===== config.mk =====
export PLATFORM = asap7
export DESIGN_NAME = dmem_access_ctrl
export DESIGN_NICKNAME = d
export VERILOG_FILES = /design/src/rtl/dmem_pkg.sv /design/src/rtl/dmem_rr_arb.sv /design/src/rtl/dmem_access_ctrl.sv
export SDC_FILE = /design/constraint.sdc
export NUM_CORES = 1
export LEC_CHECK = 0
export ABC_AREA = 1
export BUFFER_PORTS_ARGS = -buffer_cell BUFx2_ASAP7_75t_R
export CORE_AREA = 1.5 1.5 14.5 19.9
export CORNER = BC
export CTS_BUF_LIST = BUFx8_ASAP7_75t_R
export DETAILED_ROUTE_END_ITERATION = 6
export DIE_AREA = 0 0 16 21.4
export SETUP_SLACK_MARGIN = 2.0
export SYNTH_ARGS = -nofsm -noshare
export SYNTH_HDL_FRONTEND = slang
export SYNTH_SLANG_ARGS = --single-unit

===== constraint.sdc =====
# times in ps, capacitances in fF
create_clock -name clk -period 250 [get_ports clk]
set_clock_uncertainty 5 [all_clocks]
set_input_delay 37.5 -clock clk [delete_from_list [all_inputs] [get_ports clk]]
set_output_delay 37.5 -clock clk [all_outputs]
set_load 0.5 [all_outputs]

===== src/rtl/dmem_pkg.sv =====
// Shared encodings and helpers for the data-memory access controller.
// Loads are big-endian: the addressed byte sits in bits [31:24] of the returned word.
package dmem_pkg;

    localparam logic [1:0] SZ_BYTE = 2'd0;
    localparam logic [1:0] SZ_HALF = 2'd1;
    localparam logic [1:0] SZ_WORD = 2'd2;

    typedef enum logic {
        IDLE,
        MERGE
    } state_t;

    typedef enum logic {
        RSP_LOAD,
        RSP_STORE
    } rsp_kind_t;

    typedef struct packed {
        logic      pend;
        logic      port;
        rsp_kind_t kind;
        logic [1:0] size;
        logic      uns;
        logic      err;
    } rsp_t;

    function automatic logic [31:0] fmt_load(input logic [31:0] rd,
                                             input logic [1:0]  size,
                                             input logic        uns);
        logic [31:0] res;
        case (size)
            SZ_BYTE: res = uns ? {24'h000000, rd[31:24]} : {{24{rd[31]}}, rd[31:24]};
            SZ_HALF: res = uns ? {16'h0000, rd[31:16]}   : {{16{rd[31]}}, rd[31:16]};
            SZ_WORD: res = rd;
            default: res = rd;
        endcase
        return res;
    endfunction

endpackage


===== src/rtl/dmem_rr_arb.sv =====
// Two-way round-robin arbiter: the pointer-selected port wins ties and the
// pointer flips to the other port after every enabled grant.
module dmem_rr_arb (
    input  logic       i_clk,
    input  logic       i_rst_n,
    input  logic [1:0] i_valid,
    input  logic       i_en,
    output logic [1:0] o_grant
);

    logic r_ptr;

    always_comb begin
        o_grant = '0;
        if (i_en) begin
            if (i_valid[r_ptr]) begin
                o_grant[r_ptr] = 1'b1;
            end else if (i_valid[~r_ptr]) begin
                o_grant[~r_ptr] = 1'b1;
            end
        end
    end

    always_ff @(posedge i_clk) begin
        if (!i_rst_n) begin
            r_ptr <= 1'b0;
        end else if (i_en && (|o_grant)) begin
            r_ptr <= ~r_ptr;
        end
    end

endmodule


===== src/rtl/dmem_access_ctrl.sv =====
// Shares the single-port big-endian data memory between the MEM stage (port 0)
// and the loader/debug port (port 1); subword stores are done by read-modify-write.
module dmem_access_ctrl
    import dmem_pkg::*;
#(
    parameter int unsigned ADDR_W    = 32,
    parameter int unsigned MEM_BYTES = 5121
) (
    input  logic                   clk,
    input  logic                   rst_n,
    input  logic [1:0]             req_valid,
    output logic [1:0]             req_ready,
    input  logic [1:0]             req_we,
    input  logic [1:0][1:0]        req_size,
    input  logic [1:0]             req_unsigned,
    input  logic [1:0][ADDR_W-1:0] req_addr,
    input  logic [1:0][31:0]       req_wdata,
    output logic [1:0]             rsp_valid,
    output logic                   rsp_err,
    output logic [31:0]            rsp_rdata,
    output logic                   mem_we,
    output logic [ADDR_W-1:0]      mem_addr,
    output logic [31:0]            mem_wdata,
    input  logic [31:0]            mem_rdata
);

    localparam logic [ADDR_W-1:0] LAST_OK = ADDR_W'(MEM_BYTES - 4);

    state_t r_state;
    state_t w_state_nx;

    logic [1:0]        w_grant;
    logic              w_en;
    logic              w_accept;
    logic              w_sel;
    logic [ADDR_W-1:0] w_addr;
    logic [1:0]        w_size;
    logic              w_err;
    logic              w_sub;

    logic              r_m_port;
    logic [ADDR_W-1:0] r_m_addr;
    logic [1:0]        r_m_size;
    logic [15:0]       r_m_wdata;
    logic              r_m_err;

    rsp_t r_rsp;
    rsp_t w_rsp_nx;

    // Grants are suppressed while in reset so nothing is accepted or issued.
    assign w_en = (r_state == IDLE) && rst_n;

    dmem_rr_arb u_arb (
        .i_clk   (clk),
        .i_rst_n (rst_n),
        .i_valid (req_valid),
        .i_en    (w_en),
        .o_grant (w_grant)
    );

    assign w_accept = |w_grant;
    assign w_sel    = w_grant[1];
    assign w_addr   = req_addr[w_sel];
    assign w_size   = req_size[w_sel];
    assign w_err    = w_addr > LAST_OK;
    assign w_sub    = req_we[w_sel] && ((w_size == SZ_BYTE) || (w_size == SZ_HALF));

    always_comb begin
        w_state_nx = r_state;
        req_ready  = '0;
        mem_we     = 1'b0;
        mem_addr   = '0;
        mem_wdata  = '0;
        w_rsp_nx   = '0;
        case (r_state)
            IDLE: begin
                if (w_accept) begin
                    req_ready = w_grant;
                    mem_addr  = w_addr;
                    if (w_sub) begin
                        w_state_nx = MERGE;
                    end else begin
                        mem_we = req_we[w_sel] && !w_err;
                        if (req_we[w_sel]) begin
                            mem_wdata = req_wdata[w_sel];
                        end
                        w_rsp_nx.pend = 1'b1;
                        w_rsp_nx.port = w_sel;
                        w_rsp_nx.kind = req_we[w_sel] ? RSP_STORE : RSP_LOAD;
                        w_rsp_nx.size = w_size;
                        w_rsp_nx.uns  = req_unsigned[w_sel];
                        w_rsp_nx.err  = w_err;
                    end
                end
            end
            MERGE: begin
                w_state_nx = IDLE;
                mem_addr   = r_m_addr;
                // Reset arriving during the write phase must not corrupt memory.
                mem_we     = rst_n && !r_m_err;
                mem_wdata  = (r_m_size == SZ_BYTE) ? {r_m_wdata[7:0], mem_rdata[23:0]}
                                                   : {r_m_wdata, mem_rdata[15:0]};
                w_rsp_nx.pend = 1'b1;
                w_rsp_nx.port = r_m_port;
                w_rsp_nx.kind = RSP_STORE;
                w_rsp_nx.size = r_m_size;
                w_rsp_nx.err  = r_m_err;
            end
            default: w_state_nx = IDLE;
        endcase
    end

    always_ff @(posedge clk) begin
        if (!rst_n) begin
            r_state   <= IDLE;
            r_rsp     <= '0;
            r_m_port  <= 1'b0;
            r_m_addr  <= '0;
            r_m_size  <= SZ_BYTE;
            r_m_wdata <= '0;
            r_m_err   <= 1'b0;
        end else begin
            r_state <= w_state_nx;
            r_rsp   <= w_rsp_nx;
            if ((r_state == IDLE) && w_accept && w_sub) begin
                r_m_port  <= w_sel;
                r_m_addr  <= w_addr;
                r_m_size  <= w_size;
                r_m_wdata <= req_wdata[w_sel][15:0];
                r_m_err   <= w_err;
            end
        end
    end

    assign rsp_valid = r_rsp.pend ? (r_rsp.port ? 2'b10 : 2'b01) : 2'b00;
    assign rsp_err   = r_rsp.pend && r_rsp.err;
    assign rsp_rdata = (r_rsp.pend && (r_rsp.kind == RSP_LOAD) && !r_rsp.err)
                       ? fmt_load(mem_rdata, r_rsp.size, r_rsp.uns) : '0;

endmodule

== After elaboration in Yosys (flattened, before gate mapping) ==
Index checks and enable logic that the tools add are counted.

* Logic and storage cells: 94
* Bits of input ports: 172
* Output and inout bits: 102
* Register bits after elaboration: 61

* Reductions and logical operators: 21
* Order comparisons: 6
* Multiplexer cells: 47
* Bitwise operators: 5
* Equality and inequality tests: 2

{| class="wikitable"
|+ Operators with widths
! kind !! number
|-
| $mux W32 || 12
|-
| $pmux W32 S2 || 3
|-
| $gt A32 B13 Y1 const B || 1
|-
| $mux W2 || 9
|-
| $mux W1 || 15
|-
| $mux W7 || 2
|-
| $logic_and A1 B1 Y1 || 12
|-
| $pmux W5 S2 || 1
|-
| $logic_not A2 Y1 || 3
|-
| $lt A1 B2 Y1 const B || 3
|-
| $pmux W1 S2 || 3
|-
| $not A1 Y1 || 5
|-
| $eq A2 B1 Y1 const B || 2
|-
| $reduce_or A4 Y1 || 1
|-
| $logic_not A1 Y1 || 3
|-
| $demux W1 S1 || 2
|-
| $ge A1 B1 Y1 const B || 2
|-
| $reduce_or A2 Y1 || 1
|-
| $logic_or A1 B1 Y1 || 1
|}

== Logic depth before layout (Yosys ltp) ==
Gate-level depths: netlist of the first run.

* Depth in word-level cells: 16
* Mapped depth: 14
* Mapped depth without buffers: 12

== By module ==
A second synthesis of the first run with hierarchy kept.

* Cells, all modules: 671
* Area, all modules: 74.387 um^2

{| class="wikitable"
|+ By module, submodules not included
! module !! cells each !! times used !! seq. area each (um^2) !! area each (um^2)
|-
| dmem_access_ctrl || 661 || 1 || 17.496 || 73.235
|-
| dmem_rr_arb || 10 || 1 || 0.292 || 1.152
|}

== Worst setup path before layout of the first run ==
Ideal clock, no wire load.

* Kind: reg2out
* From: register u_arb.r_ptr
* To: output port mem_we
* Data arrival time: 222.2 ps
* Required time: 207.5 ps
* Cell stages (with the launch flop): 13
* Setup slack: -14.8 ps
* Path through: DFFHQNx1 -> INVx1 -> OAI21x1 -> NOR2x2 -> BUFx2 -> NAND2x1 -> NAND2x1 -> NAND2x1 -> NOR2x1 -> NAND3x1 -> NOR2x1 -> NAND2x1 -> OAI21x1

* Longest elaborated chain between the ends: 16
* Elaborated cells between the ends (all ways): 35

{| class="wikitable"
|+ Ends and longest elaborated chain
! what !! RTL line !! source
|-
| start: declaration || dmem_rr_arb.sv:11 || <nowiki>logic r_ptr;</nowiki>
|-
| start signal: assignment || dmem_rr_arb.sv:28 || <nowiki>r_ptr <= ~r_ptr;</nowiki>
|-
| $not A1 Y1 || dmem_rr_arb.sv:19 || <nowiki>o_grant[~r_ptr] = 1'b1;</nowiki>
|-
| $lt A1 B2 Y1 (not written as such) or $ge A1 B1 Y1 (tied branches) || dmem_rr_arb.sv:19 ||
|-
| $logic_and A1 B1 Y1 (not written as such) || dmem_rr_arb.sv:19 ||
|-
| $mux W1 (not written as such) || dmem_rr_arb.sv:19 ||
|-
| $demux W1 S1 || dmem_rr_arb.sv:19 ||
|-
| $mux W2 || dmem_rr_arb.sv:18 || <nowiki>end else if (i_valid[~r_ptr]) begin</nowiki>
|-
| $mux W2 (*) || dmem_rr_arb.sv:16 || <nowiki>if (i_valid[r_ptr]) begin</nowiki>
|-
| $mux W2 (*) || dmem_rr_arb.sv:15 || <nowiki>if (i_en) begin</nowiki>
|-
| $mux W32 (not written as such) or $mux W2 (tied branches) (2 in series) || dmem_access_ctrl.sv:63, dmem_access_ctrl.sv:64 ||
|-
| $gt A32 B13 Y1, or another cell as far along || dmem_access_ctrl.sv:65 || <nowiki>assign w_err = w_addr > LAST_OK;</nowiki>
|-
| $logic_not A1 Y1 or $logic_or A1 B1 Y1 (tied branches) || dmem_access_ctrl.sv:83, dmem_access_ctrl.sv:66 ||
|-
| $logic_and A1 B1 Y1 (on tied branches) || dmem_access_ctrl.sv:83, dmem_access_ctrl.sv:66 ||
|-
| $mux W1 || dmem_access_ctrl.sv:80 || <nowiki>if (w_sub) begin</nowiki>
|-
| $mux W1 (*) || dmem_access_ctrl.sv:77 || <nowiki>if (w_accept) begin</nowiki>
|-
| $pmux W1 S2 (*) || dmem_access_ctrl.sv:75 || <nowiki>case (r_state)</nowiki>
|-
| end: declaration || dmem_access_ctrl.sv:21 || <nowiki>output logic mem_we,</nowiki>
|}

Mark *: on every way between the ends. The rest lies on a longest branch, timed or not. The select of a mux whose other input is x is not followed.

== Worst setup path after layout of the first run ==
* From: register u_arb.r_ptr
* To: output port mem_wdata[13]

* Longest elaborated chain between the ends: 16
* Elaborated cells between the ends (all ways): 33

{| class="wikitable"
|+ Ends and longest elaborated chain
! what !! RTL line !! source
|-
| $not A1 Y1 || dmem_rr_arb.sv:19 ||
|-
| $lt A1 B2 Y1 (not written as such) or $ge A1 B1 Y1 (tied branches) || dmem_rr_arb.sv:19 ||
|-
| $logic_and A1 B1 Y1 (not written as such) || dmem_rr_arb.sv:19 ||
|-
| $mux W1 (not written as such) || dmem_rr_arb.sv:19 ||
|-
| $demux W1 S1 || dmem_rr_arb.sv:19 ||
|-
| $mux W2 || dmem_rr_arb.sv:18 ||
|-
| $mux W2 (*) || dmem_rr_arb.sv:16 ||
|-
| $mux W2 (*) || dmem_rr_arb.sv:15 ||
|-
| $mux W2 (not written as such) (2 in series) || dmem_access_ctrl.sv:64 || <nowiki>assign w_size = req_size[w_sel];</nowiki>
|-
| $eq A2 B1 Y1 or $logic_not A2 Y1 (tied branches) || dmem_access_ctrl.sv:66 || <nowiki>assign w_sub = req_we[w_sel] && ((w_size == SZ_BYTE) || (w_size == SZ_HALF));</nowiki>
|-
| $logic_or A1 B1 Y1 || dmem_access_ctrl.sv:66 ||
|-
| $logic_and A1 B1 Y1 || dmem_access_ctrl.sv:66 ||
|-
| $mux W32 || dmem_access_ctrl.sv:80 ||
|-
| $mux W32 (*) || dmem_access_ctrl.sv:77 ||
|-
| $pmux W32 S2 (*) || dmem_access_ctrl.sv:75 ||
|-
| end: declaration || dmem_access_ctrl.sv:23 || <nowiki>output logic [31:0] mem_wdata,</nowiki>
|}

Marked as above.

==> qor.yml, run 1 <==
hp-class: "input pin to flop"
synth_fp_nets: 916
grt_max_degree: 34
worst_slew_pin_slew_ps: 84.5
placed_cell_area_um2: 110
report.final.setup_viol: 87
rsz0062_at_grt: "yes"
die_w_um: 16
core_um2: 234
p_switching_mw: 0.484
area_growth_syn_to_layout_pct: 43.7
fin_ws_ps: -54.8
cts_buffer_depth: 2
fmax_ghz: 3.28
grt_pass1_wl_mm: 4.20
drc: 0
worstPathRequired_ps: 208
synth_seq_cells: 61
via_per_inst: 6.62
violations: "negative setup slack"
seq_power_share_pct: 30.8
intPower_mw: 0.894
place_congestion: 0.629
start_kind: "flop"
grt_usage_pct: 9.62
p_sw_share_pct: 35.1
cts.htree.levels: 3
power_density_nw_per_um2: 11800
maxSlewHeadroom_pct: 73.6
p_clk_share_pct: 25.5
combPwrFrac_pct: 43.8
drt_first_pass_iters: 3
clkSinkCount: 61
cts_tree: "built"
gr-total-overflow: 0
io_pins: 274
final_common_cell: "BUFx2"
synthCells: 744
initial_core_util_pct: 34.7
synth_warnings: 1
fin_tns_setup_ps: -2615
pre_cts_ws_ps: -23.5
finalMaxSlewViolations: 0
vias: 8087
status: "finished, violations left"
ant_nets: 0
layout_common_cells: "240 x BUFx2, 115 x INVx1, 112 x BUFx3, 96 x NAND2x1, 76 x AO21x1"
avgSynthCellArea_um2: 0.109
finalHoldViolations: 0
path_class: "flop to output port"
hold_ws_ps: 13.4
n_antenna_cell: 0
clk_latency_ps: 41
io_buffer_count: 273
drive_gt1_share_pct: 47.2
rows: 67
finalWorstPathRequiredPeriod_ps: 305
cap_violations: 0
finalCritPeriodShare_pct: 122
n_fill_cell: 1391
die_area_um2: 342
synth-seq-area-share_pct: 21.9
clk_pin_slew_ps: 12
final_area_um2: 117
wl_per_cell_um: 2.38
wl_mm: 2.91
cts_root_buffer: "BUFx8"
cts_hold_buffers: 0
cts_buffers: 9
fin_nets: 1255
fp.dieH_um: 21.4
synth.distinct_cells: 27
synth.cell_area_um2: 81.4
critical_path_arrival_ps: 262
p_leak_nw: 75.3
cp_max_fo: 28
vdd_drop_max_mv: 3.40
grt_pass1_vias: 7560
drt_iter0_drc: 118
dp_hpwl_mm: 2.35
endpoint_kind: "output port"
[worst paths after layout]
check | startpoint | end | slack (ps) | cells after the start
setup / recovery | u_arb.r_ptr$_SDFFE_PN0P_ | mem_wdata[13] | -55 | 11
hold / removal | req_addr[32] | r_m_addr[0]$_SDFFE_PN0P_ | 13 | 3
setup reg to reg | u_arb.r_ptr$_SDFFE_PN0P_ | r_m_wdata[9]$_SDFFE_PN0P_ | -6 | 13
hold reg to reg | r_m_addr[5]$_SDFFE_PN0P_ | r_m_addr[5]$_SDFFE_PN0P_ | 30 | 1
[power groups by stage]
stage	clock, mW	combinational, mW	sequential (mW)
4_1_cts	0.353	0.562	0.424
3_5_place_dp	0	0.555	0.435
2_1_floorplan	0	0.343	0.433
3_3_place_gp	0	0.554	0.435
6_report	0.351	0.603	0.424
5_1_grt	0.366	0.631	0.425
[registers in the layout, indices dropped and copies added, names as in the netlist]
register,flops
r_m_wdata,16
u_arb.r_ptr,1
r_m_err,1
r_m_addr,32
r_rsp,7
r_state,1
r_m_port,1
r_m_size,2
[stage by stage]
stage	instances	power (mW)	utilization (%)
2_1_floorplan	744	0.776	-
3_3_place_gp	1183	0.989	46.7
3_5_place_dp	1183	0.990	46.7
4_1_cts	1200	1.34	48.0
5_1_grt	1222	1.42	49.9
6_report	1222	1.38	49.9
[area by class of cell]
type | instances | area [µm²] | share of cell area, %
clock inverters | 7 | 0.612 | 0.524
clock buffers | 9 | 1.57 | 1.35
repair buffers | 385 | 32.7 | 28.0
inverters | 123 | 5.64 | 4.83
well taps | 134 | 3.91 | 3.34
multi-input cells | 503 | 54.7 | 46.8
flip-flops and latches | 61 | 17.8 | 15.2
[critical path: stages (launching register included)]
cell	delay [ps]
DFFHQNx1	46
INVx2	11
OAI21x1	17
NOR2x2	15
BUFx6f	18
NOR2x2	10
INVx3	10
NAND2x1	12
NOR2x1	13
BUFx6f	20
AO22x2	26
BUFx3	12
[synthesized netlist by cell type]
master | number | area share [%]
BUFx3 | 8 | 0.86
NOR2x1 | 22 | 2.4
OA21x2 | 12 | 1.5
AO32x1 | 31 | 4.4
NOR2x2 | 3 | 0.54
BUFx6f | 2 | 0.36
OAI21x1 | 32 | 4.6
NAND2x1 | 102 | 11
AO21x1 | 76 | 8.2
NAND3x1 | 20 | 3.9
AO22x2 | 5 | 0.90
INVx1 | 120 | 6.4
INVx4 | 1 | 0.11
NOR3x1 | 3 | 0.59
AND2x2 | 41 | 4.4
AOI22x1 | 8 | 1.4
OA211x2 | 1 | 0.14
BUFx2 | 47 | 4.2
OR2x2 | 10 | 1.1
AOI21x1 | 33 | 4.7
AO22x1 | 53 | 8.5
AND2x4 | 2 | 0.36
NAND2x2 | 1 | 0.18
OAI22x1 | 28 | 5.0
DFFHQNx1 | 61 | 22
INVx2 | 2 | 0.14
AND3x1 | 20 | 2.1
[metal layers]
layer  wire, µm  up-vias  global-route usage (%)
M2         1020     4187                    19.8
M5          169        0                    3.72
M7            0        -                       0
M1            -     3212                       -
M4          317      115                    3.94
M6            0        0                       0
M3         1400      573                    19.4
[what timing repair did]
| action | in CTS | in global routing |
|---|---|---|
| setup buffers | 1 | 13 |
| pin swaps | 13 | 36 |
| hold endpoints to repair | 0 | 0 |
| gates resized for setup | 17 | 98 |
| gates cloned | 0 | 10 |
| setup endpoints to repair | 133 | 139 |
[kinds of logic (layout without fill, tap and decap cells)]
group           Yosys count  after routing  synth area share, %
simple gates            224            224                 26.6
buf+inv                 180            524                 12.1
compound gates          279            279                 39.5
flops                    61             61                 21.9
(Power assumes the default switching activity.)
==> inputs of run 2 (changes only) <==
PLACE_DENSITY = 0.76   (was default)
RECOVER_POWER = 100   (was default)
TNS_END_PERCENT = 1   (was default)
==> run 2 against run 1 <==
  * The flow still finishes with violations (negative setup slack)
  * Global-route usage is essentially flat
  * Register-to-register slack improved by 3 ps
  * Clock power rose by 5%
  * Maximum frequency rose by 1.3%
  * Sequential power barely moved
  * Core utilization shrank 2.0 points
  * Worst setup slack improved by 4.1 ps
  * First-iteration DRC count grew 5.1%
  * Combinational power shrank 7.3%
  * Non-clock buffer count fell by 28
  * Worst hold slack got worse by 3.1 ps
  * Die area is the same
==> qor.yml, run 2 (synthesis gave the netlist of run 1 again) <==
fp.dieH_um: 21.4
finalCritPeriodShare_pct: 120
grt_usage_pct: 9.63
regArea_um2: 17.8
cts.htree.levels: 3
cts_buffer_depth: 2
n_antenna_cell: 0
clk_latency_ps: 40
fin_ws_ps: -50.7
intPower_mw: 0.903
dp_hpwl_mm: 2.34
ant_nets: 0
placed_cell_area_um2: 109
hp-class: "input pin to flop"
fin_tns_setup_ps: -2291
top_regs: "r_m_addr x32, r_m_wdata x16, r_rsp x7"
critPathMaxStageDelay_ps: 38
layout_common_cells: "275 x BUFx2, 118 x INVx1, 99 x NAND2x1, 76 x AO21x1, 63 x BUFx3"
seq_power_share_pct: 31.3
crit_chain: "BUFx3 -> AOI21x1 -> NAND2x2 -> BUFx4f -> OA21x2 -> NAND2x1 -> NOR2x2 -> BUFx6f -> AO22x1 -> BUFx2"
grt_pass1_wl_mm: 4.20
min_to: "r_m_wdata[11]$_SDFFE_PN0P_"
drive_gt1_share_pct: 43.2
worst_slew_pin_slew_ps: 87.1
cts_root_buffer: "BUFx8"
p_sw_share_pct: 33.1
p_clk_share_pct: 27.3
rsz0062_at_grt: "yes"
cts_buffers: 9
start_kind: "flop"
cts_tree: "built"
gr-total-overflow: 0
grt_pass1_vias: 7630
die_w_um: 16
violations: "negative setup slack"
largest-register: "r_m_addr"
p_total_mw: 1.35
final_common_cell: "BUFx2"
fin_nets: 1227
drt_iter0_drc: 124
reg2reg_slack_ps: -3
min_from: "req_wdata[43]"
multi_input_area_um2: 53.9
fmax_ghz: 3.33
wl_mm: 2.79
cap_violations: 0
initial_core_util_pct: 34.7
holdPathStages: 3
core_um2: 234
io_buffer_count: 273
rows: 67
cp_max_fo: 14
finalHoldViolations: 0
clk_pin_slew_ps: 11
critical_path_arrival_ps: 258
place_congestion: 0.641
maxSlewHeadroom_pct: 72.8
path_class: "flop to output port"
hold_ws_ps: 10.2
wl_per_cell_um: 2.33
via_per_inst: 6.77
area_growth_syn_to_layout_pct: 37.8
report.final.setup_viol: 93
worstPathRequired_ps: 208
rr_worst_depth: 12
finalMaxSlewViolations: 0
largest_reg_flops: 32
cp_slowest_cell: "DFFHQNx1"
finalWorstPathRequiredPeriod_ps: 301
crit_family: "buffers and inverters"
vias: 8088
die_area_um2: 342
rr_endpoint: "r_m_wdata[8]$_SDFFE_PN0P_"
drc: 0
io_pins: 274
status: "finished, violations left"
vdd_drop_max_mv: 3.40
path_buf_inv: 4
n_fill_cell: 1215
cts_hold_buffers: 0
drt_first_pass_iters: 3
clkSinkCount: 61
p_switching_mw: 0.448
p_leak_nw: 69.3
power_density_nw_per_um2: 12000
utilization_pct: 47.8
grt_max_degree: 34
timing.rr.start: "u_arb.r_ptr$_SDFFE_PN0P_"
final_area_um2: 112
endpoint_kind: "output port"
combPwrFrac_pct: 41.3
==> run 2: power by group through the flow <==
stage | combinational (mW) | clock, mW | sequential [mW]
after floorplan | 0.342 | 0 | 0.433
after global placement | 0.547 | 0 | 0.434
after detailed placement | 0.550 | 0 | 0.434
after CTS | 0.561 | 0.374 | 0.423
after global routing | 0.584 | 0.386 | 0.424
final | 0.559 | 0.369 | 0.423
==> run 2: final cells by class <==
| class | instances | area share, % |
|---|---|---|
| Timing Repair Buffer | 357 | 25.5 |
| Inverter | 123 | 4.93 |
| Sequential cell | 61 | 15.9 |
| Clock inverter | 4 | 0.234 |
| Clock buffer | 12 | 1.87 |
| Multi-Input combinational cell | 503 | 48.1 |
| Tap cell | 134 | 3.48 |
==> run 2: repair_timing <==
| item | in CTS | in global routing |
|---|---|---|
| cloned | 2 | 0 |
| setup buffers | 3 | 0 |
| setup endpoints to repair | 95 | 135 |
| resized for setup | 18 | 2 |
| pin swaps | 13 | 0 |
==> run 2: layer usage <==
metal	track usage, %	up-vias	routed length, µm
M1	-	3156	-
M6	0	0	0
M3	19.2	643	1310
M2	19.8	4149	942
M5	3.72	0	166
M4	4.18	140	371
M7	0	-	0
==> run 2: how the worst max path moves through the flow <==
stage               depth (start not counted)                startpoint  slack, ps             to
floorplan                                  12  u_arb.r_ptr$_SDFFE_PN0P_         -7         mem_we
global placement                           11              req_valid[1]        -16  mem_wdata[15]
detailed placement                         11              req_valid[1]        -17  mem_wdata[15]
CTS                                        14  u_arb.r_ptr$_SDFFE_PN0P_        -52         mem_we
global route                               14  u_arb.r_ptr$_SDFFE_PN0P_        -61         mem_we
finish                                     10  u_arb.r_ptr$_SDFFE_PN0P_        -51   mem_wdata[2]
==> run 2: worst register-to-register path: cells and delay by family (launching register included) <==
kind,cells,stage delay [ps]
buf+inv,4,68
compound gates,3,47
simple gates,5,83
flops,1,38
==> run 2: metrics by stage <==
step | instances | setup WS, ps
4_1_cts | 1194 | -51.6
3_5_place_dp | 1173 | -17.3
5_1_grt | 1194 | -61.3
3_3_place_gp | 1173 | -16.3
2_1_floorplan | 744 | -7.24
6_report | 1194 | -50.7
==> inputs of run 3 (changes only) <==
CTS_BUF_LIST = BUFx4_ASAP7_75t_R   (was BUFx8_ASAP7_75t_R)
==> run 3 against run 2 <==
  * The flow still finishes with violations (negative setup slack)
  * Sequential power about the same
  * Register-to-register slack about the same
  * Die area unchanged
  * Combinational power about the same
  * Flip-flop and latch count unchanged
  * Critical path depth unchanged
  * Final cell count unchanged
  * Critical path type unchanged
  * Largest cell class unchanged
==> qor.yml, run 3 (synthesis gave the netlist of run 1 again) <==
critPathMaxStageDelay_ps: 39
io_buffer_count: 273
violations: "negative setup slack"
rr_endpoint: "r_m_wdata[8]$_SDFFE_PN0P_"
crit_chain: "BUFx3 -> AOI21x1 -> NAND2x2 -> BUFx4f -> OA21x2 -> NAND2x1 -> NOR2x2 -> BUFx6f -> AO22x1 -> BUFx2"
rows: 67
fin_ws_ps: -58.3
grt_pass1_wl_mm: 4.19
utilization_pct: 47.6
core_um2: 234
topRoutingLayerUsed: "M5"
fin_nets: 1227
ant_nets: 0
place_congestion: 0.641
initial_core_util_pct: 34.7
drt_first_pass_iters: 4
cp_max_fo: 14
status: "finished, violations left"
power_density_nw_per_um2: 11000
finalMaxSlewViolations: 0
die_area_um2: 342
finalCritPeriodShare_pct: 123
drc: 0
clk_pin_slew_ps: 16
wl_m4_um: 375
regArea_um2: 17.8
cts_buffers: 9
cap_violations: 0
min_from: "req_wdata[43]"
n_fill_cell: 1225
die_w_um: 16
via_per_inst: 6.78
wl_mm: 2.79
gr-total-overflow: 0
top_regs: "r_m_addr x32, r_m_wdata x16, r_rsp x7"
wl_per_cell_um: 2.34
clkSinkCount: 61
drt_iter0_drc: 129
worstPathRequired_ps: 208
fin_tns_setup_ps: -2778
finalHoldViolations: 0
finalWorstPathRequiredPeriod_ps: 308
reg2reg_slack_ps: -4
drive_gt1_share_pct: 43.4
holdPathStages: 3
cp_slowest_cell: "DFFHQNx1"
grt_max_degree: 34
clk_latency_ps: 46
grt_pass1_vias: 7625
cts_buffer_depth: 2
cts_root_buffer: "BUFx4"
path_class: "flop to output port"
path_buf_inv: 4
min_to: "r_m_wdata[11]$_SDFFE_PN0P_"
area_growth_syn_to_layout_pct: 37.0
endpoint_kind: "output port"
report.final.setup_viol: 96
multi_input_area_um2: 54.1
vias: 8097
hp-class: "input pin to flop"
maxSlewHeadroom_pct: 72.7
timing.rr.start: "u_arb.r_ptr$_SDFFE_PN0P_"
largest_reg_flops: 32
critical_path_arrival_ps: 266
final_common_cell: "BUFx2"
rsz0062_at_grt: "yes"
fp.dieH_um: 21.4
p_leak_nw: 68.7
dp_hpwl_mm: 2.34
wl_m2_um: 944
start_kind: "flop"
rr_worst_depth: 12
fmax_ghz: 3.24
cts_tree: "built"
layout_common_cells: "275 x BUFx2, 117 x INVx1, 99 x NAND2x1, 76 x AO21x1, 62 x BUFx3"
n_antenna_cell: 0
cts.htree.levels: 3
largest-register: "r_m_addr"
worst_slew_pin_slew_ps: 87.4
io_pins: 274
grt_usage_pct: 9.63
crit_family: "buffers and inverters"
m3_length_mm: 1.31
vdd_drop_max_mv: 3.16
==> run 3: final cells by class <==
type                       instances  share of cell area, %
sequential                        61                   15.9
inverter                         123                   4.95
clock inverter                     6                  0.353
clock buffer                      10                  0.915
multi-input combinational        503                   48.5
tap                              134                   3.50
timing repair buffer             357                   25.8
==> run 3: through the flow <==
stage          cell area [µm²]  power [mW]  setup WS [ps]  instances  hold slack, ps
5_1_grt                    112        1.27          -70.0       1194           0.926
3_5_place_dp               109       0.984          -17.3       1173            29.5
6_report                   112        1.23          -58.3       1194            3.25
4_1_cts                    111        1.24          -59.4       1194            1.03
3_3_place_gp               109       0.981          -16.3       1173            29.1
2_1_floorplan             81.4       0.775          -7.24        744            28.4
==> run 3: worst max path at each step <==
stage / from / endpoint / slack [ps] / depth (start not counted)
6_report: u_arb.r_ptr$_SDFFE_PN0P_ / mem_wdata[2] / -58 / 10
5_1_grt: u_arb.r_ptr$_SDFFE_PN0P_ / mem_we / -70 / 14
3_5_place_dp: req_valid[1] / mem_wdata[15] / -17 / 11
4_1_cts: u_arb.r_ptr$_SDFFE_PN0P_ / mem_we / -59 / 14
2_1_floorplan: u_arb.r_ptr$_SDFFE_PN0P_ / mem_we / -7 / 12
3_3_place_gp: req_valid[1] / mem_wdata[15] / -16 / 11
==> run 3: power by group <==
group / internal [mW] / total [mW] / leakage [nW] / switching [mW]
logic: 0.276 / 0.562 / 57.7 / 0.285
registers: 0.405 / 0.422 / 9.98 / 0.0163
clock network: 0.104 / 0.248 / 1.01 / 0.144
==> run 3: what timing repair did <==
action                                  CTS  global route
gates cloned                              2             0
setup buffers                             3             0
hold buffers                              0             0
endpoints found under the setup margin  112           140
gates resized for setup                  18             6
pin swaps                                12             1
==> run 3: routing by layer <==
layer,vias up,GRT usage (%)
M1,3156,-
M2,4148,19.8
M3,660,19.2
M4,133,4.01
M5,0,3.97
M6,0,0
M7,-,0
==> run 3: worst reg2reg max path, delay by kind of cell (launching register included) <==
kind | cells | stage delay [ps]
buffers and inverters | 4 | 68
AO/OA/AOI/OAI | 3 | 47
flip-flops | 1 | 39
AND/OR/NAND/NOR | 5 | 83
